### src/rtl/prco_io_pkg.sv
`default_nettype none
// ============================================================================
// Module   : prco_io_pkg
// Purpose  : Shared types and constants for the UART1 TX byte-path arbiter:
//            sequencer state encoding, default widths/depths and requester
//            indices used by the round-robin pointer.
// Revision : 1.0 - initial release
// ============================================================================
package prco_io_pkg;

  localparam int DEF_DATA_W     = 8;
  localparam int DEF_FIFO_DEPTH = 4;

  // Round-robin pointer values: which requester wins a tie next
  localparam logic RR_CPU = 1'b0;
  localparam logic RR_DBG = 1'b1;

  // TX sequencer states
  typedef enum logic [1:0] {
    ST_IDLE   = 2'd0,
    ST_START  = 2'd1,
    ST_SETTLE = 2'd2,
    ST_WAIT   = 2'd3
  } tx_state_t;

endpackage
`default_nettype wire

### src/rtl/prco_sync_fifo.sv
`default_nettype none
// ============================================================================
// Module   : prco_sync_fifo
// Purpose  : Single-clock FIFO with registered occupancy count. Head data is
//            presented combinationally (first-word fall-through).
// Ports    : i_clk, i_rst     clock, asynchronous active-high reset
//            i_push, i_wdata  write request and data (ignored when full)
//            i_pop            read request (ignored when empty)
//            o_rdata          data at the head of the queue
//            o_count          number of entries held
//            o_full, o_empty  occupancy flags derived from o_count
// Revision : 1.0 - initial release
// ============================================================================
module prco_sync_fifo #(
  parameter  int WIDTH = 8,
  parameter  int DEPTH = 4,
  localparam int PTR_W = $clog2(DEPTH),
  localparam int CNT_W = PTR_W + 1
) (
  input  logic             i_clk,
  input  logic             i_rst,
  input  logic             i_push,
  input  logic [WIDTH-1:0] i_wdata,
  input  logic             i_pop,
  output logic [WIDTH-1:0] o_rdata,
  output logic [CNT_W-1:0] o_count,
  output logic             o_full,
  output logic             o_empty
);

  logic [WIDTH-1:0] r_mem [DEPTH];
  logic [PTR_W-1:0] r_wr_ptr;
  logic [PTR_W-1:0] r_rd_ptr;
  logic [CNT_W-1:0] r_count;
  logic             w_push;
  logic             w_pop;

  assign o_full  = (r_count == CNT_W'(DEPTH));
  assign o_empty = (r_count == '0);
  assign o_count = r_count;
  assign o_rdata = r_mem[r_rd_ptr];

  // Protect the pointers against a misbehaving caller
  assign w_push = i_push & ~o_full;
  assign w_pop  = i_pop  & ~o_empty;

  // Storage is not reset; only the pointers define what is valid.
  always_ff @(posedge i_clk) begin
    if (w_push) begin
      r_mem[r_wr_ptr] <= i_wdata;
    end
  end

  // DEPTH is a power of 2, so pointers wrap by natural overflow.
  always_ff @(posedge i_clk or posedge i_rst) begin
    if (i_rst) begin
      r_wr_ptr <= '0;
      r_rd_ptr <= '0;
      r_count  <= '0;
    end else begin
      if (w_push) begin
        r_wr_ptr <= r_wr_ptr + PTR_W'(1);
      end
      if (w_pop) begin
        r_rd_ptr <= r_rd_ptr + PTR_W'(1);
      end
      case ({w_push, w_pop})
        2'b10:   r_count <= r_count + CNT_W'(1);
        2'b01:   r_count <= r_count - CNT_W'(1);
        default: r_count <= r_count;
      endcase
    end
  end

endmodule
`default_nettype wire

### src/rtl/prco_uart_tx_arb.sv
`default_nettype none
// ============================================================================
// Module   : prco_uart_tx_arb
// Purpose  : Shares the UART1 transmit byte path between the CPU store path
//            and the debug port. Granted bytes are queued in a small FIFO and
//            a sequencer issues them one at a time to the TX engine with a
//            start/busy handshake.
// Ports    : i_clk, i_rst                  clock, async active-high reset
//            i_req_cpu, i_data_cpu         CPU byte request (held until gnt)
//            q_gnt_cpu                     pulse: CPU byte captured last edge
//            i_req_dbg, i_data_dbg         debug byte request (held until gnt)
//            q_gnt_dbg                     pulse: debug byte captured last edge
//            q_tx_data, q_tx_start         byte and start pulse to TX engine
//            i_tx_busy                     TX engine shifting a byte
//            q_fifo_count, q_full, q_empty queue occupancy
//            q_idle                        sequencer idle and queue empty
// Revision : 1.0 - initial release
// ============================================================================
module prco_uart_tx_arb
  import prco_io_pkg::*;
#(
  parameter  int DATA_W     = DEF_DATA_W,
  parameter  int FIFO_DEPTH = DEF_FIFO_DEPTH,
  localparam int CNT_W      = $clog2(FIFO_DEPTH) + 1
) (
  input  logic              i_clk,
  input  logic              i_rst,
  input  logic              i_req_cpu,
  input  logic [DATA_W-1:0] i_data_cpu,
  output logic              q_gnt_cpu,
  input  logic              i_req_dbg,
  input  logic [DATA_W-1:0] i_data_dbg,
  output logic              q_gnt_dbg,
  output logic [DATA_W-1:0] q_tx_data,
  output logic              q_tx_start,
  input  logic              i_tx_busy,
  output logic [CNT_W-1:0]  q_fifo_count,
  output logic              q_full,
  output logic              q_empty,
  output logic              q_idle
);

  // --------------------------------------------------------------------------
  // Arbiter
  // --------------------------------------------------------------------------
  logic              r_gnt_cpu;
  logic              r_gnt_dbg;
  logic              r_rr;
  logic              w_elig_cpu;
  logic              w_elig_dbg;
  logic              w_win_cpu;
  logic              w_win_dbg;
  logic              w_push;
  logic [DATA_W-1:0] w_push_data;
  logic              w_full;
  logic              w_empty;
  logic              w_pop;
  logic [DATA_W-1:0] w_head;
  logic [CNT_W-1:0]  w_count;

  // A port whose gnt is high is presenting an already-captured byte this
  // cycle, so it sits out. Full is the registered flag: a same-cycle pop
  // never makes room for a push.
  assign w_elig_cpu = i_req_cpu & ~r_gnt_cpu & ~w_full;
  assign w_elig_dbg = i_req_dbg & ~r_gnt_dbg & ~w_full;

  assign w_win_cpu = w_elig_cpu & (~w_elig_dbg | (r_rr == RR_CPU));
  assign w_win_dbg = w_elig_dbg & (~w_elig_cpu | (r_rr == RR_DBG));

  assign w_push      = w_win_cpu | w_win_dbg;
  assign w_push_data = w_win_cpu ? i_data_cpu : i_data_dbg;

  always_ff @(posedge i_clk or posedge i_rst) begin
    if (i_rst) begin
      r_gnt_cpu <= 1'b0;
      r_gnt_dbg <= 1'b0;
      r_rr      <= RR_CPU;
    end else begin
      r_gnt_cpu <= w_win_cpu;
      r_gnt_dbg <= w_win_dbg;
      // The pointer only moves when it actually decided a tie
      if (w_elig_cpu && w_elig_dbg) begin
        r_rr <= (r_rr == RR_CPU) ? RR_DBG : RR_CPU;
      end
    end
  end

  // --------------------------------------------------------------------------
  // Byte queue
  // --------------------------------------------------------------------------
  prco_sync_fifo #(
    .WIDTH (DATA_W),
    .DEPTH (FIFO_DEPTH)
  ) u_fifo (
    .i_clk   (i_clk),
    .i_rst   (i_rst),
    .i_push  (w_push),
    .i_wdata (w_push_data),
    .i_pop   (w_pop),
    .o_rdata (w_head),
    .o_count (w_count),
    .o_full  (w_full),
    .o_empty (w_empty)
  );

  // --------------------------------------------------------------------------
  // TX sequencer
  // --------------------------------------------------------------------------
  tx_state_t         r_state;
  tx_state_t         w_state_nxt;
  logic              w_tx_start;
  logic [DATA_W-1:0] r_tx_data;

  always_ff @(posedge i_clk or posedge i_rst) begin
    if (i_rst) begin
      r_state <= ST_IDLE;
    end else begin
      r_state <= w_state_nxt;
    end
  end

  always_comb begin
    w_state_nxt = r_state;
    w_pop       = 1'b0;
    w_tx_start  = 1'b0;
    case (r_state)
      ST_IDLE: begin
        if (!w_empty) begin
          w_pop       = 1'b1;
          w_state_nxt = ST_START;
        end
      end
      ST_START: begin
        w_tx_start  = 1'b1;
        w_state_nxt = ST_SETTLE;
      end
      // The TX engine raises busy one cycle after start; busy is not
      // trustworthy until the following cycle.
      ST_SETTLE: begin
        w_state_nxt = ST_WAIT;
      end
      ST_WAIT: begin
        if (!i_tx_busy) begin
          w_state_nxt = ST_IDLE;
        end
      end
      default: begin
        w_state_nxt = ST_IDLE;
      end
    endcase
  end

  // Holds the last popped byte until the next pop
  always_ff @(posedge i_clk or posedge i_rst) begin
    if (i_rst) begin
      r_tx_data <= '0;
    end else if (w_pop) begin
      r_tx_data <= w_head;
    end
  end

  assign q_gnt_cpu    = r_gnt_cpu;
  assign q_gnt_dbg    = r_gnt_dbg;
  assign q_tx_data    = r_tx_data;
  assign q_tx_start   = w_tx_start;
  assign q_fifo_count = w_count;
  assign q_full       = w_full;
  assign q_empty      = w_empty;
  assign q_idle       = (r_state == ST_IDLE) & w_empty;

endmodule
`default_nettype wire

### config.mk
export PLATFORM = ihp-sg13g2
export DESIGN_NAME = prco_uart_tx_arb
export DESIGN_NICKNAME = d
export VERILOG_FILES = /design/src/rtl/prco_io_pkg.sv /design/src/rtl/prco_sync_fifo.sv /design/src/rtl/prco_uart_tx_arb.sv
export SDC_FILE = /design/constraint.sdc
export NUM_CORES = 1
export LEC_CHECK = 0
export BUFFER_PORTS_ARGS = -buffer_cell sg13g2_buf_2
export CORE_MARGIN = 20
export CORE_UTILIZATION = 25
export CTS_BUF_LIST = sg13g2_buf_8
export DETAILED_ROUTE_END_ITERATION = 7
export SETUP_SLACK_MARGIN = 0.15
export SKIP_LAST_GASP = 1
export SYNTH_ARGS = -nofsm -noshare
export SYNTH_HDL_FRONTEND = slang
export SYNTH_SLANG_ARGS = --single-unit
### constraint.sdc
create_clock -name i_clk -period 1.02 [get_ports i_clk]
set_input_delay 0.204 -clock i_clk [delete_from_list [all_inputs] [get_ports i_clk]]
set_output_delay 0.204 -clock i_clk [all_outputs]
set_load 0.01 [all_outputs]
==> impl_metrics.csv, run 1 <==
group,metric,value,unit
run_status,status,"finished with violations",
run_status,violations,"negative setup slack",
clock_tree,clk_latency,0.17,ns
setup_path,path_max_fanout,8,
power,p_total,8850,uW
layout,antenna_cells,0,
setup_path,cp-end-kind,"register",
logic_synthesis,ys_types,27,
logic_synthesis,ys.flop_type,"dfrbpq_1",
layout,nFillCells,1077,
route,wirelength,7410,um
place,dpl_cell_area,5160,um^2
place,port_buffers,37,
clock_tree,cts_max_path_buffers,2,
setup_path,reg2reg_depth,6,
layout,multi_input_area,1710,um^2
job,maxCapViolCount,0,
floorplan,start_util,0.258,
min_path,holdPathStages,3,
floorplan,die_area,29700,um^2
layout,area_growth,29.1,%
floorplan,die_y,172,um
route,viasPerCell,5.36,
power,powerDensity,1570,nW/um^2
clock_tree,clock_sinks,52,
min_path,hold_end,"r_state[0]",
route,dr.pass1.iters,4,
layout,layout.nets,298,
layout,regArea,2550,um^2
timing,fin_skew,0.00365,ns
power,ir_worst_vdd,0.0124,V
floorplan,taps,0,
setup_path,max_stage_delay,0.20,ns
grt,grt_pass1_wl,11200,um
setup_path,crit_type,"reg2reg",
place,hpwl,5490,um
route,wl_metal2,3990,um
route,dr_wl_metal4,4,um
logic_synthesis,syn_inst,166,
grt,grt_max_degree,9,
logic_synthesis,synth_area,4380,um^2
power,leakage,0.747,uW
grt,track_usage,0.0356,
timing,finalHoldViolations,0,
setup_path,r2r_start,"q_gnt_cpu",
timing,min_period_over_period,1.04,
route,wl_per_cell,26.6,um
floorplan,rows,34,
floorplan,core_area,17000,um^2
setup_path,ff2ff_setup_slack,-0.04,ns
timing,drv_fanout,0,
timing,setup_viol,33,
timing,tightest_slew,0.160,ns
timing,max_freq,946,MHz
setup_path,required,1.07,ns
timing,report.final.slew_viol_count,0,
floorplan,io_pins,38,
timing,relSlewSlack,0.936,
layout,layout-drive-gt1-share,0.344,
timing,fin_ws,-0.0369,ns
setup_path,start_kind,"register",
logic_synthesis,seq_area_frac_synth,0.582,
min_path,hold_start,"i_tx_busy",
clock_tree,cts_made_buffers,9,
min_path,min_path_type,"in2reg",
setup_path,cp.arrival,1.11,ns
timing,hold_ws,0.249,ns
logic_synthesis,postSynthAreaPerCell,26.4,um^2
setup_path,worstPathCellList,"nand2b_2, a221oi_1, buf_2, buf_8, mux2_2, mux2_1",
route,drt_iter0_markers,41,
layout,post-route-cell-area,5650,um^2
place,gp_congestion,0.477,
grt,grt-ovfl-total,0,
floorplan,die_w,172,um
route,dr_wl_metal3,3420,um
route,ant_nets,0,
route,drc,0,
timing,rsz0062_at_grt,"yes",
clock_tree,root_buffer,"buf_8",
clock_tree,clkTransAtPathRegs,0.03,ns
setup_path,slowest_stage,"mux2_2",
route,vias,1496,
clock_tree,htreeDepth,3,
timing,period_minus_slack,1.06,ns
logic_synthesis,ys_warn_count,1,
setup_path,rr_endpoint,"u_fifo.r_mem[0][6]",
grt,grt_antenna_before_repair,0,
logic_synthesis,ys_ff_latch,52,
grt,first_global_vias,1662,
clock_tree,cts_tree,"done",
## worst max-delay path: cells and delay by family (launching register included)
family | cells | cell delay (ns)
DFF | 1 | 0.18
buffers and inverters | 2 | 0.22
AOI/OAI and AO/OA | 1 | 0.09
and+or+nand+nor | 1 | 0.12
muxes | 2 | 0.33
## timing repair
action / CTS / global route
cloned: 0 / 0
pin swaps: 2 / 4
resized for setup: 13 / 17
endpoints found under the setup margin: 50 / 52
hold buffers: 0 / 0
setup buffers: 7 / 3
## cell usage in the layout, fill, tap and decap left out, drive strengths merged
| cell type | synthesis | final |
|---|---|---|
| and2 | 4 | 4 |
| nand2 | 3 | 3 |
| a221oi | 3 | 3 |
| nor2 | 7 | 7 |
| tiehi | 1 | 32 |
| mux4 | 8 | 8 |
| dfrbpq | 52 | 52 |
| nor3 | 4 | 4 |
| inv | 2 | 6 |
| nand3 | 1 | 1 |
| nand4 | 1 | 1 |
| a22oi | 1 | 1 |
| a21oi | 4 | 4 |
| nand3b | 2 | 2 |
| xnor2 | 4 | 4 |
| nor2b | 4 | 4 |
| buf | 9 | 87 |
| nand2b | 2 | 2 |
| xor2 | 3 | 3 |
| mux2 | 49 | 49 |
| o21ai | 2 | 2 |
## cells in the mapped netlist, types with 2 or more instances
cell / instances / area [um^2]
o21ai_1: 2 / 18.1
nand2b_2: 2 / 29.0
nand3b_1: 2 / 25.4
nor2_1: 5 / 36.3
and2_1: 4 / 36.3
buf_4: 6 / 87.1
a221oi_1: 3 / 43.5
mux4_1: 8 / 305
nor3_1: 4 / 36.3
dfrbpq_1: 52 / 2550
nor2_2: 2 / 21.8
mux2_2: 8 / 160
a21oi_1: 4 / 36.3
xor2_1: 3 / 43.5
inv_1: 2 / 10.9
mux2_1: 41 / 744
xnor2_1: 4 / 58.1
nand2_1: 2 / 14.5
nor2b_1: 4 / 36.3
## state kept, by name, summed over array words and instances (netlist names)
register,count
q_gnt_cpu,1
q_gnt_dbg,1
q_tx_data,8
r_rr,1
r_state,2
u_fifo.o_count,3
u_fifo.r_mem,32
u_fifo.r_rd_ptr,2
u_fifo.r_wr_ptr,2
## per-layer routing
metal   global-route usage  part of all wire
Metal2              0.0855              0.54
Metal3              0.0597              0.46
Metal5                   0                 0
Metal4                   0           0.00054
## area by class of cell
cell class / instances / area share
clock buffers: 9 / 0.0375
clock inverters: 4 / 0.00385
inverters: 2 / 0.00193
multi-input cells: 102 / 0.303
flip-flops and latches: 52 / 0.452
tie cells: 32 / 0.0411
repair buffers: 78 / 0.161
## worst max-delay path by stage
stage / cells past startpoint / slack [ns] / start / to
after floorplan: 6 / -0.007 / u_fifo.o_count[1] / u_fifo.r_mem[0][0]
after global placement: 6 / -0.18 / i_req_dbg / u_fifo.r_mem[2][4]
after detailed placement: 6 / -0.20 / i_req_dbg / u_fifo.r_mem[1][5]
after CTS: 6 / -0.04 / q_gnt_cpu / u_fifo.r_mem[1][5]
after global routing: 6 / -0.10 / q_gnt_cpu / u_fifo.r_mem[1][4]
final: 6 / -0.04 / q_gnt_cpu / u_fifo.r_mem[0][6]
## kinds of logic after synthesis
logic type | Yosys count | synth area share
XOR/XNOR | 7 | 0.0232
AO/OA/AOI/OAI | 10 | 0.0249
flip-flops | 52 | 0.582
other | 1 | 0.00166
AND/OR/NAND/NOR | 28 | 0.0609
multiplexers | 57 | 0.276
buffers and inverters | 11 | 0.0315
## power by group
part / internal [uW] / total, uW / switching, uW
clock network: 661 / 1150 / 484
registers: 4210 / 4590 / 380
logic: 2020 / 3110 / 1090
total: 6890 / 8850 / 1950
## per-stage QoR
| stage | worst slack (ns) | setup TNS, ns | utilization | std cells |
|---|---|---|---|---|
| 2_1_floorplan | -0.00670 | -0.214 | - | 197 |
| 3_3_place_gp | -0.181 | -5.49 | 0.304 | 256 |
| 3_5_place_dp | -0.195 | -5.75 | 0.304 | 256 |
| 4_1_cts | -0.0429 | -0.938 | 0.325 | 276 |
| 5_1_grt | -0.100 | -2.64 | 0.333 | 279 |
| 6_report | -0.0369 | -0.689 | 0.333 | 279 |
Power figures use the tool's default switching activity.
==> run 2, diff against run 1 <==
--- a/config.mk
+++ b/config.mk
@@ -10,6 +10,7 @@
 export CORE_UTILIZATION = 25
 export CTS_BUF_LIST = sg13g2_buf_8
 export DETAILED_ROUTE_END_ITERATION = 7
+export PLACE_DENSITY = 0.49
 export SETUP_SLACK_MARGIN = 0.15
 export SKIP_LAST_GASP = 1
 export SYNTH_ARGS = -nofsm -noshare
==> run 2 against run 1 <==
- non-clock buffer count is 3 higher
- global-route usage is 0.051 points higher
- largest power group unchanged
- clock-buffer cell count stayed put
- sequential power hardly changed
- power decreased by 1.2%
- routed wire length grew 0.74%
- the run still ends with negative setup slack unresolved
==> impl_metrics.csv, run 2 (synthesis results as in run 1) <==
group,metric,value,unit
run_status,status,"finished with violations",
run_status,violations,"negative setup slack",
layout,fin_util,0.331,
clock_tree,htreeDepth,3,
timing,relSlewSlack,0.902,
route,dr.pass1.iters,4,
timing,period_minus_slack,1.05,ns
power,powerDensity,1560,nW/um^2
setup_path,cp-end-kind,"register",
grt,grt-ovfl-total,0,
clock_tree,root_buffer,"buf_8",
timing,report.final.slew_viol_count,0,
clock_tree,clock_sinks,52,
min_path,min_path_type,"in2reg",
clock_tree,hold_buffers,0,
timing,fin_ws,-0.0261,ns
setup_path,crit_type,"reg2reg",
route,ant_nets,0,
floorplan,die_y,172,um
timing,finalSetupTns,-0.555,ns
timing,drv_fanout,0,
floorplan,start_util,0.258,
layout,area_growth,28.4,%
route,drc,0,
layout,nFillCells,1095,
place,gp_congestion,0.477,
grt,first_global_vias,1732,
layout,layout.nets,301,
grt,grt_max_degree,9,
layout,layout-drive-gt1-share,0.330,
grt,track_usage,0.0361,
layout,layout_common_cells,"dfrbpq_1 (48), buf_2 (47), mux2_1 (41)",
route,viasPerCell,5.37,
setup_path,required,1.08,ns
floorplan,die_area,29700,um^2
floorplan,taps,0,
setup_path,start_kind,"register",
route,drt_iter0_markers,35,
power,ir_worst_vdd,0.0107,V
grt,grt_antenna_before_repair,0,
route,wl_per_cell,26.5,um
layout,final_common_cell,"dfrbpq_1",
route,wirelength,7470,um
timing,finalHoldViolations,0,
setup_path,cp.arrival,1.10,ns
place,dp_cells,259,
timing,rsz0062_at_grt,"yes",
setup_path,path_max_fanout,8,
clock_tree,cts_max_path_buffers,2,
layout,fin_cells,282,
timing,setup_viol,33,
route,vias,1513,
layout,antenna_cells,0,
place,detailedPlace.worstSlack,-0.176,ns
floorplan,die_w,172,um
job,maxCapViolCount,0,
clock_tree,cts_tree,"done",
power,leakage,0.743,uW
clock_tree,clkTransAtPathRegs,0.03,ns
clock_tree,clk_latency,0.18,ns
floorplan,core_area,17000,um^2
place,hpwl,5650,um
floorplan,rows,34,
layout,largest_register_ffs,32,
timing,fin_skew,0.00190,ns
floorplan,io_pins,38,
grt,grt_pass1_wl,11400,um
timing,tightest_slew,0.247,ns
timing,min_period_over_period,1.03,
place,port_buffers,37,
layout,top_register,"u_fifo.r_mem",
place,dpl_cell_area,5170,um^2
timing,max_freq,956,MHz
clock_tree,cts_made_buffers,9,
layout,post-route-cell-area,5620,um^2
## run 2: stage by stage
step | hold WS, ns | power, uW
6_report | 0.245 | 8750
5_1_grt | 0.246 | 9220
4_1_cts | 0.239 | 8730
3_5_place_dp | 0.309 | 7430
3_3_place_gp | 0.309 | 7420
2_1_floorplan | 0.267 | 6530
## run 2: timing repair
action                                  in CTS  in global routing
cloned                                       0                  0
pin swaps                                    2                  4
endpoints found under the setup margin      51                 52
resized for setup                           13                 13
setup buffers                                3                  7
## run 2: final cells by class
cell class                      instances  area, um^2  area share
Tie cell                               32         232      0.0413
Clock buffer                            9         212      0.0378
Timing Repair Buffer                   81         880       0.157
Inverter                                2        10.9     0.00194
Sequential cell                        52        2550       0.454
Multi-Input combinational cell        102        1710       0.304
Clock inverter                          4        21.8     0.00387
## run 2: worst paths after layout
check | cells after the start | endpoint | from | slack [ns]
max | 6 | u_fifo.r_mem[0][5] | q_gnt_cpu | -0.03
max reg2reg | 6 | u_fifo.r_mem[0][5] | q_gnt_cpu | -0.03
min | 3 | r_state[0] | i_tx_busy | 0.25
min in group asynchronous | 2 | q_tx_data[7] | i_rst | 0.44
max in group asynchronous | 3 | u_fifo.o_count[0] | i_rst | 0.42
min reg2reg | 1 | r_state[1] | r_state[1] | 0.29
## run 2: where the power goes
part | switching [uW] | total [uW] | internal, uW
combinational | 1060 | 3010 | 1950
sequential | 366 | 4580 | 4210
clock | 496 | 1160 | 661
total | 1930 | 8750 | 6820
## run 2: metal layers
| layer | share of wire | global-route usage | vias to the layer above | wire, um |
|---|---|---|---|---|
| Metal5 | 0 | 0 | - | 0 |
| Metal1 | - | - | 850 | - |
| Metal2 | 0.51 | 0.0833 | 661 | 3810 |
| Metal3 | 0.49 | 0.0631 | 2 | 3660 |
| Metal4 | 0.00027 | 0 | 0 | 2 |
## run 2: worst max-delay path: stages, from the launching register on
cell,delay [ns]
dfrbpq_1,0.17
nand2b_2,0.12
a221oi_1,0.09
buf_2,0.12
buf_8,0.10
mux2_2,0.20
mux2_1,0.12
==> run 3, diff against run 2 <==
--- a/config.mk
+++ b/config.mk
@@ -6,6 +6,7 @@
 export NUM_CORES = 1
 export LEC_CHECK = 0
 export BUFFER_PORTS_ARGS = -buffer_cell sg13g2_buf_2
+export CORE_ASPECT_RATIO = 1.4
 export CORE_MARGIN = 20
 export CORE_UTILIZATION = 25
 export CTS_BUF_LIST = sg13g2_buf_8
==> run 3 against run 2 <==
- the run still ends with negative setup slack unresolved
- combinational power about the same
- cell area fell by 0.42%
- sequential cell count stayed put
- critical path type unchanged
==> impl_metrics.csv, run 3 (synthesis results as in run 1) <==
group,metric,value,unit
power,clockPowerShare,0.135,
timing,setup_viol,36,
setup_path,max_stage_delay,0.19,ns
layout,layout-drive-gt1-share,0.325,
layout,largest_register_ffs,32,
power,p_sw,1990,uW
timing,finalSetupTns,-1.65,ns
floorplan,io_pins,38,
timing,max_freq,916,MHz
job,maxCapViolCount,0,
grt,grt_max_degree,9,
place,dpl_cell_area,5170,um^2
grt,track_usage,0.0370,
route,wl_per_cell,27.3,um
power,p_int,6820,uW
setup_path,required,1.08,ns
route,dr.pass1.iters,4,
clock_tree,cts_made_buffers,9,
layout,final_common_cell,"buf_2",
layout,top_register,"u_fifo.r_mem",
timing,period_minus_slack,1.09,ns
setup_path,cp-end-kind,"register",
clock_tree,root_buffer,"buf_8",
min_path,min_path_type,"in2reg",
grt,first_global_vias,1707,
grt,grt_util_metal3,0.0600,
setup_path,start_kind,"register",
place,port_buffers,37,
route,ant_nets,0,
grt,grt_pass1_wl,11800,um
clock_tree,hold_buffers,0,
timing,min_period_over_period,1.07,
power,ir_worst_vdd,0.0131,V
grt,grt_busiest_layer,"Metal2",
clock_tree,htreeDepth,3,
floorplan,die_area,29800,um^2
power,leakage,0.735,uW
run_status,violations,"negative setup slack",
floorplan,taps,0,
clock_tree,clkTransAtPathRegs,0.03,ns
clock_tree,cts_max_path_buffers,2,
route,wirelength,7740,um
timing,report.final.slew_viol_count,0,
setup_path,worstPathCellList,"nor2_2, buf_2, a22oi_1, buf_1, nand3b_1, buf_4, mux2_1",
setup_path,path_max_fanout,6,
timing,finalHoldViolations,0,
timing,drv_fanout,0,
timing,fin_skew,0.00473,ns
clock_tree,clock_sinks,52,
route,drc,0,
power,p_total,8810,uW
place,gp_congestion,0.515,
run_status,status,"finished with violations",
layout,layout_common_cells,"buf_2 (50), dfrbpq_1 (49), mux2_1 (41)",
floorplan,die_w,152,um
timing,tightest_slew,0.188,ns
clock_tree,cts_tree,"done",
route,viasPerCell,5.45,
power,combPwrFrac,0.344,
floorplan,core_area,16800,um^2
layout,antenna_cells,0,
floorplan,die_y,197,um
floorplan,rows,40,
clock_tree,clk_latency,0.18,ns
layout,post-route-cell-area,5600,um^2
route,drt_iter0_markers,25,
grt,grtUsagemetal4,0,
setup_path,crit_type,"reg2reg",
setup_path,cp.arrival,1.15,ns
power,seqPwrFrac,0.521,
timing,fin_ws,-0.0716,ns
floorplan,start_util,0.260,
grt,grt_antenna_before_repair,0,
layout,area_growth,27.8,%
route,vias,1541,
timing,relSlewSlack,0.925,
setup_path,slowest_stage,"dfrbpq_2",
grt,grt-ovfl-total,0,
layout,layout.nets,299,
place,hpwl,5740,um
power,swShare,0.226,
timing,rsz0062_at_grt,"yes",
grt,metal2_usage,0.0916,
power,powerDensity,1570,nW/um^2
[run 3: power groups by stage]
stage	Clock [uW]	Combinational, uW	Sequential (uW)
3_5_place_dp	0	2850	4620
4_1_cts	1220	2930	4600
2_1_floorplan	0	1970	4570
5_1_grt	1310	3290	4690
6_report	1190	3030	4590
3_3_place_gp	0	2820	4640
[run 3: routing by layer]
layer	routed length, um	vias to the layer above
Metal1	-	848
Metal2	4140	686
Metal3	3560	7
Metal4	32	0
Metal5	0	-
[run 3: stage by stage]
step | instances | hold WS [ns] | setup WS (ns) | util
6_report | 283 | 0.243 | -0.0716 | 0.332
2_1_floorplan | 197 | 0.267 | -0.00670 | -
3_5_place_dp | 258 | 0.311 | -0.143 | 0.307
3_3_place_gp | 258 | 0.309 | -0.159 | 0.307
4_1_cts | 276 | 0.239 | -0.0564 | 0.325
5_1_grt | 283 | 0.261 | -0.139 | 0.332
[run 3: critical path: cells and delay by family (launching register included)]
kind | cells | cell delay, ns
buffers and inverters | 3 | 0.35
multiplexers | 1 | 0.14
AO/OA/AOI/OAI | 1 | 0.15
flip-flops | 1 | 0.19
AND/OR/NAND/NOR | 2 | 0.16
[run 3: cell type report]
cell class,count,area [um^2]
inverters,2,10.9
clock buffers,9,212
repair buffers,79,840
flip-flops and latches,52,2550
tie cells,32,232
multi-input cells,102,1710
clock inverters,7,38.1
fillers,1094,11200
[run 3: worst paths after layout]
| check | from | to | slack [ns] | depth (start not counted) |
|---|---|---|---|---|
| hold reg to reg | q_tx_data[1] | q_tx_data[1] | 0.32 | 1 |
| setup reg to reg | u_fifo.o_count[0] | u_fifo.r_mem[2][0] | -0.07 | 7 |
| max in group asynchronous | i_rst | r_state[0] | 0.46 | 3 |
| setup / recovery | u_fifo.o_count[0] | u_fifo.r_mem[2][0] | -0.07 | 7 |
| hold / removal | i_tx_busy | r_state[0] | 0.24 | 3 |
| min in group asynchronous | i_rst | u_fifo.o_count[0] | 0.36 | 2 |
[run 3: what timing repair did]
action                     in CTS  in global routing
gates resized for setup         9                 12
pin swaps                       1                  4
setup buffers                   2                  7
setup endpoints to repair      51                 53
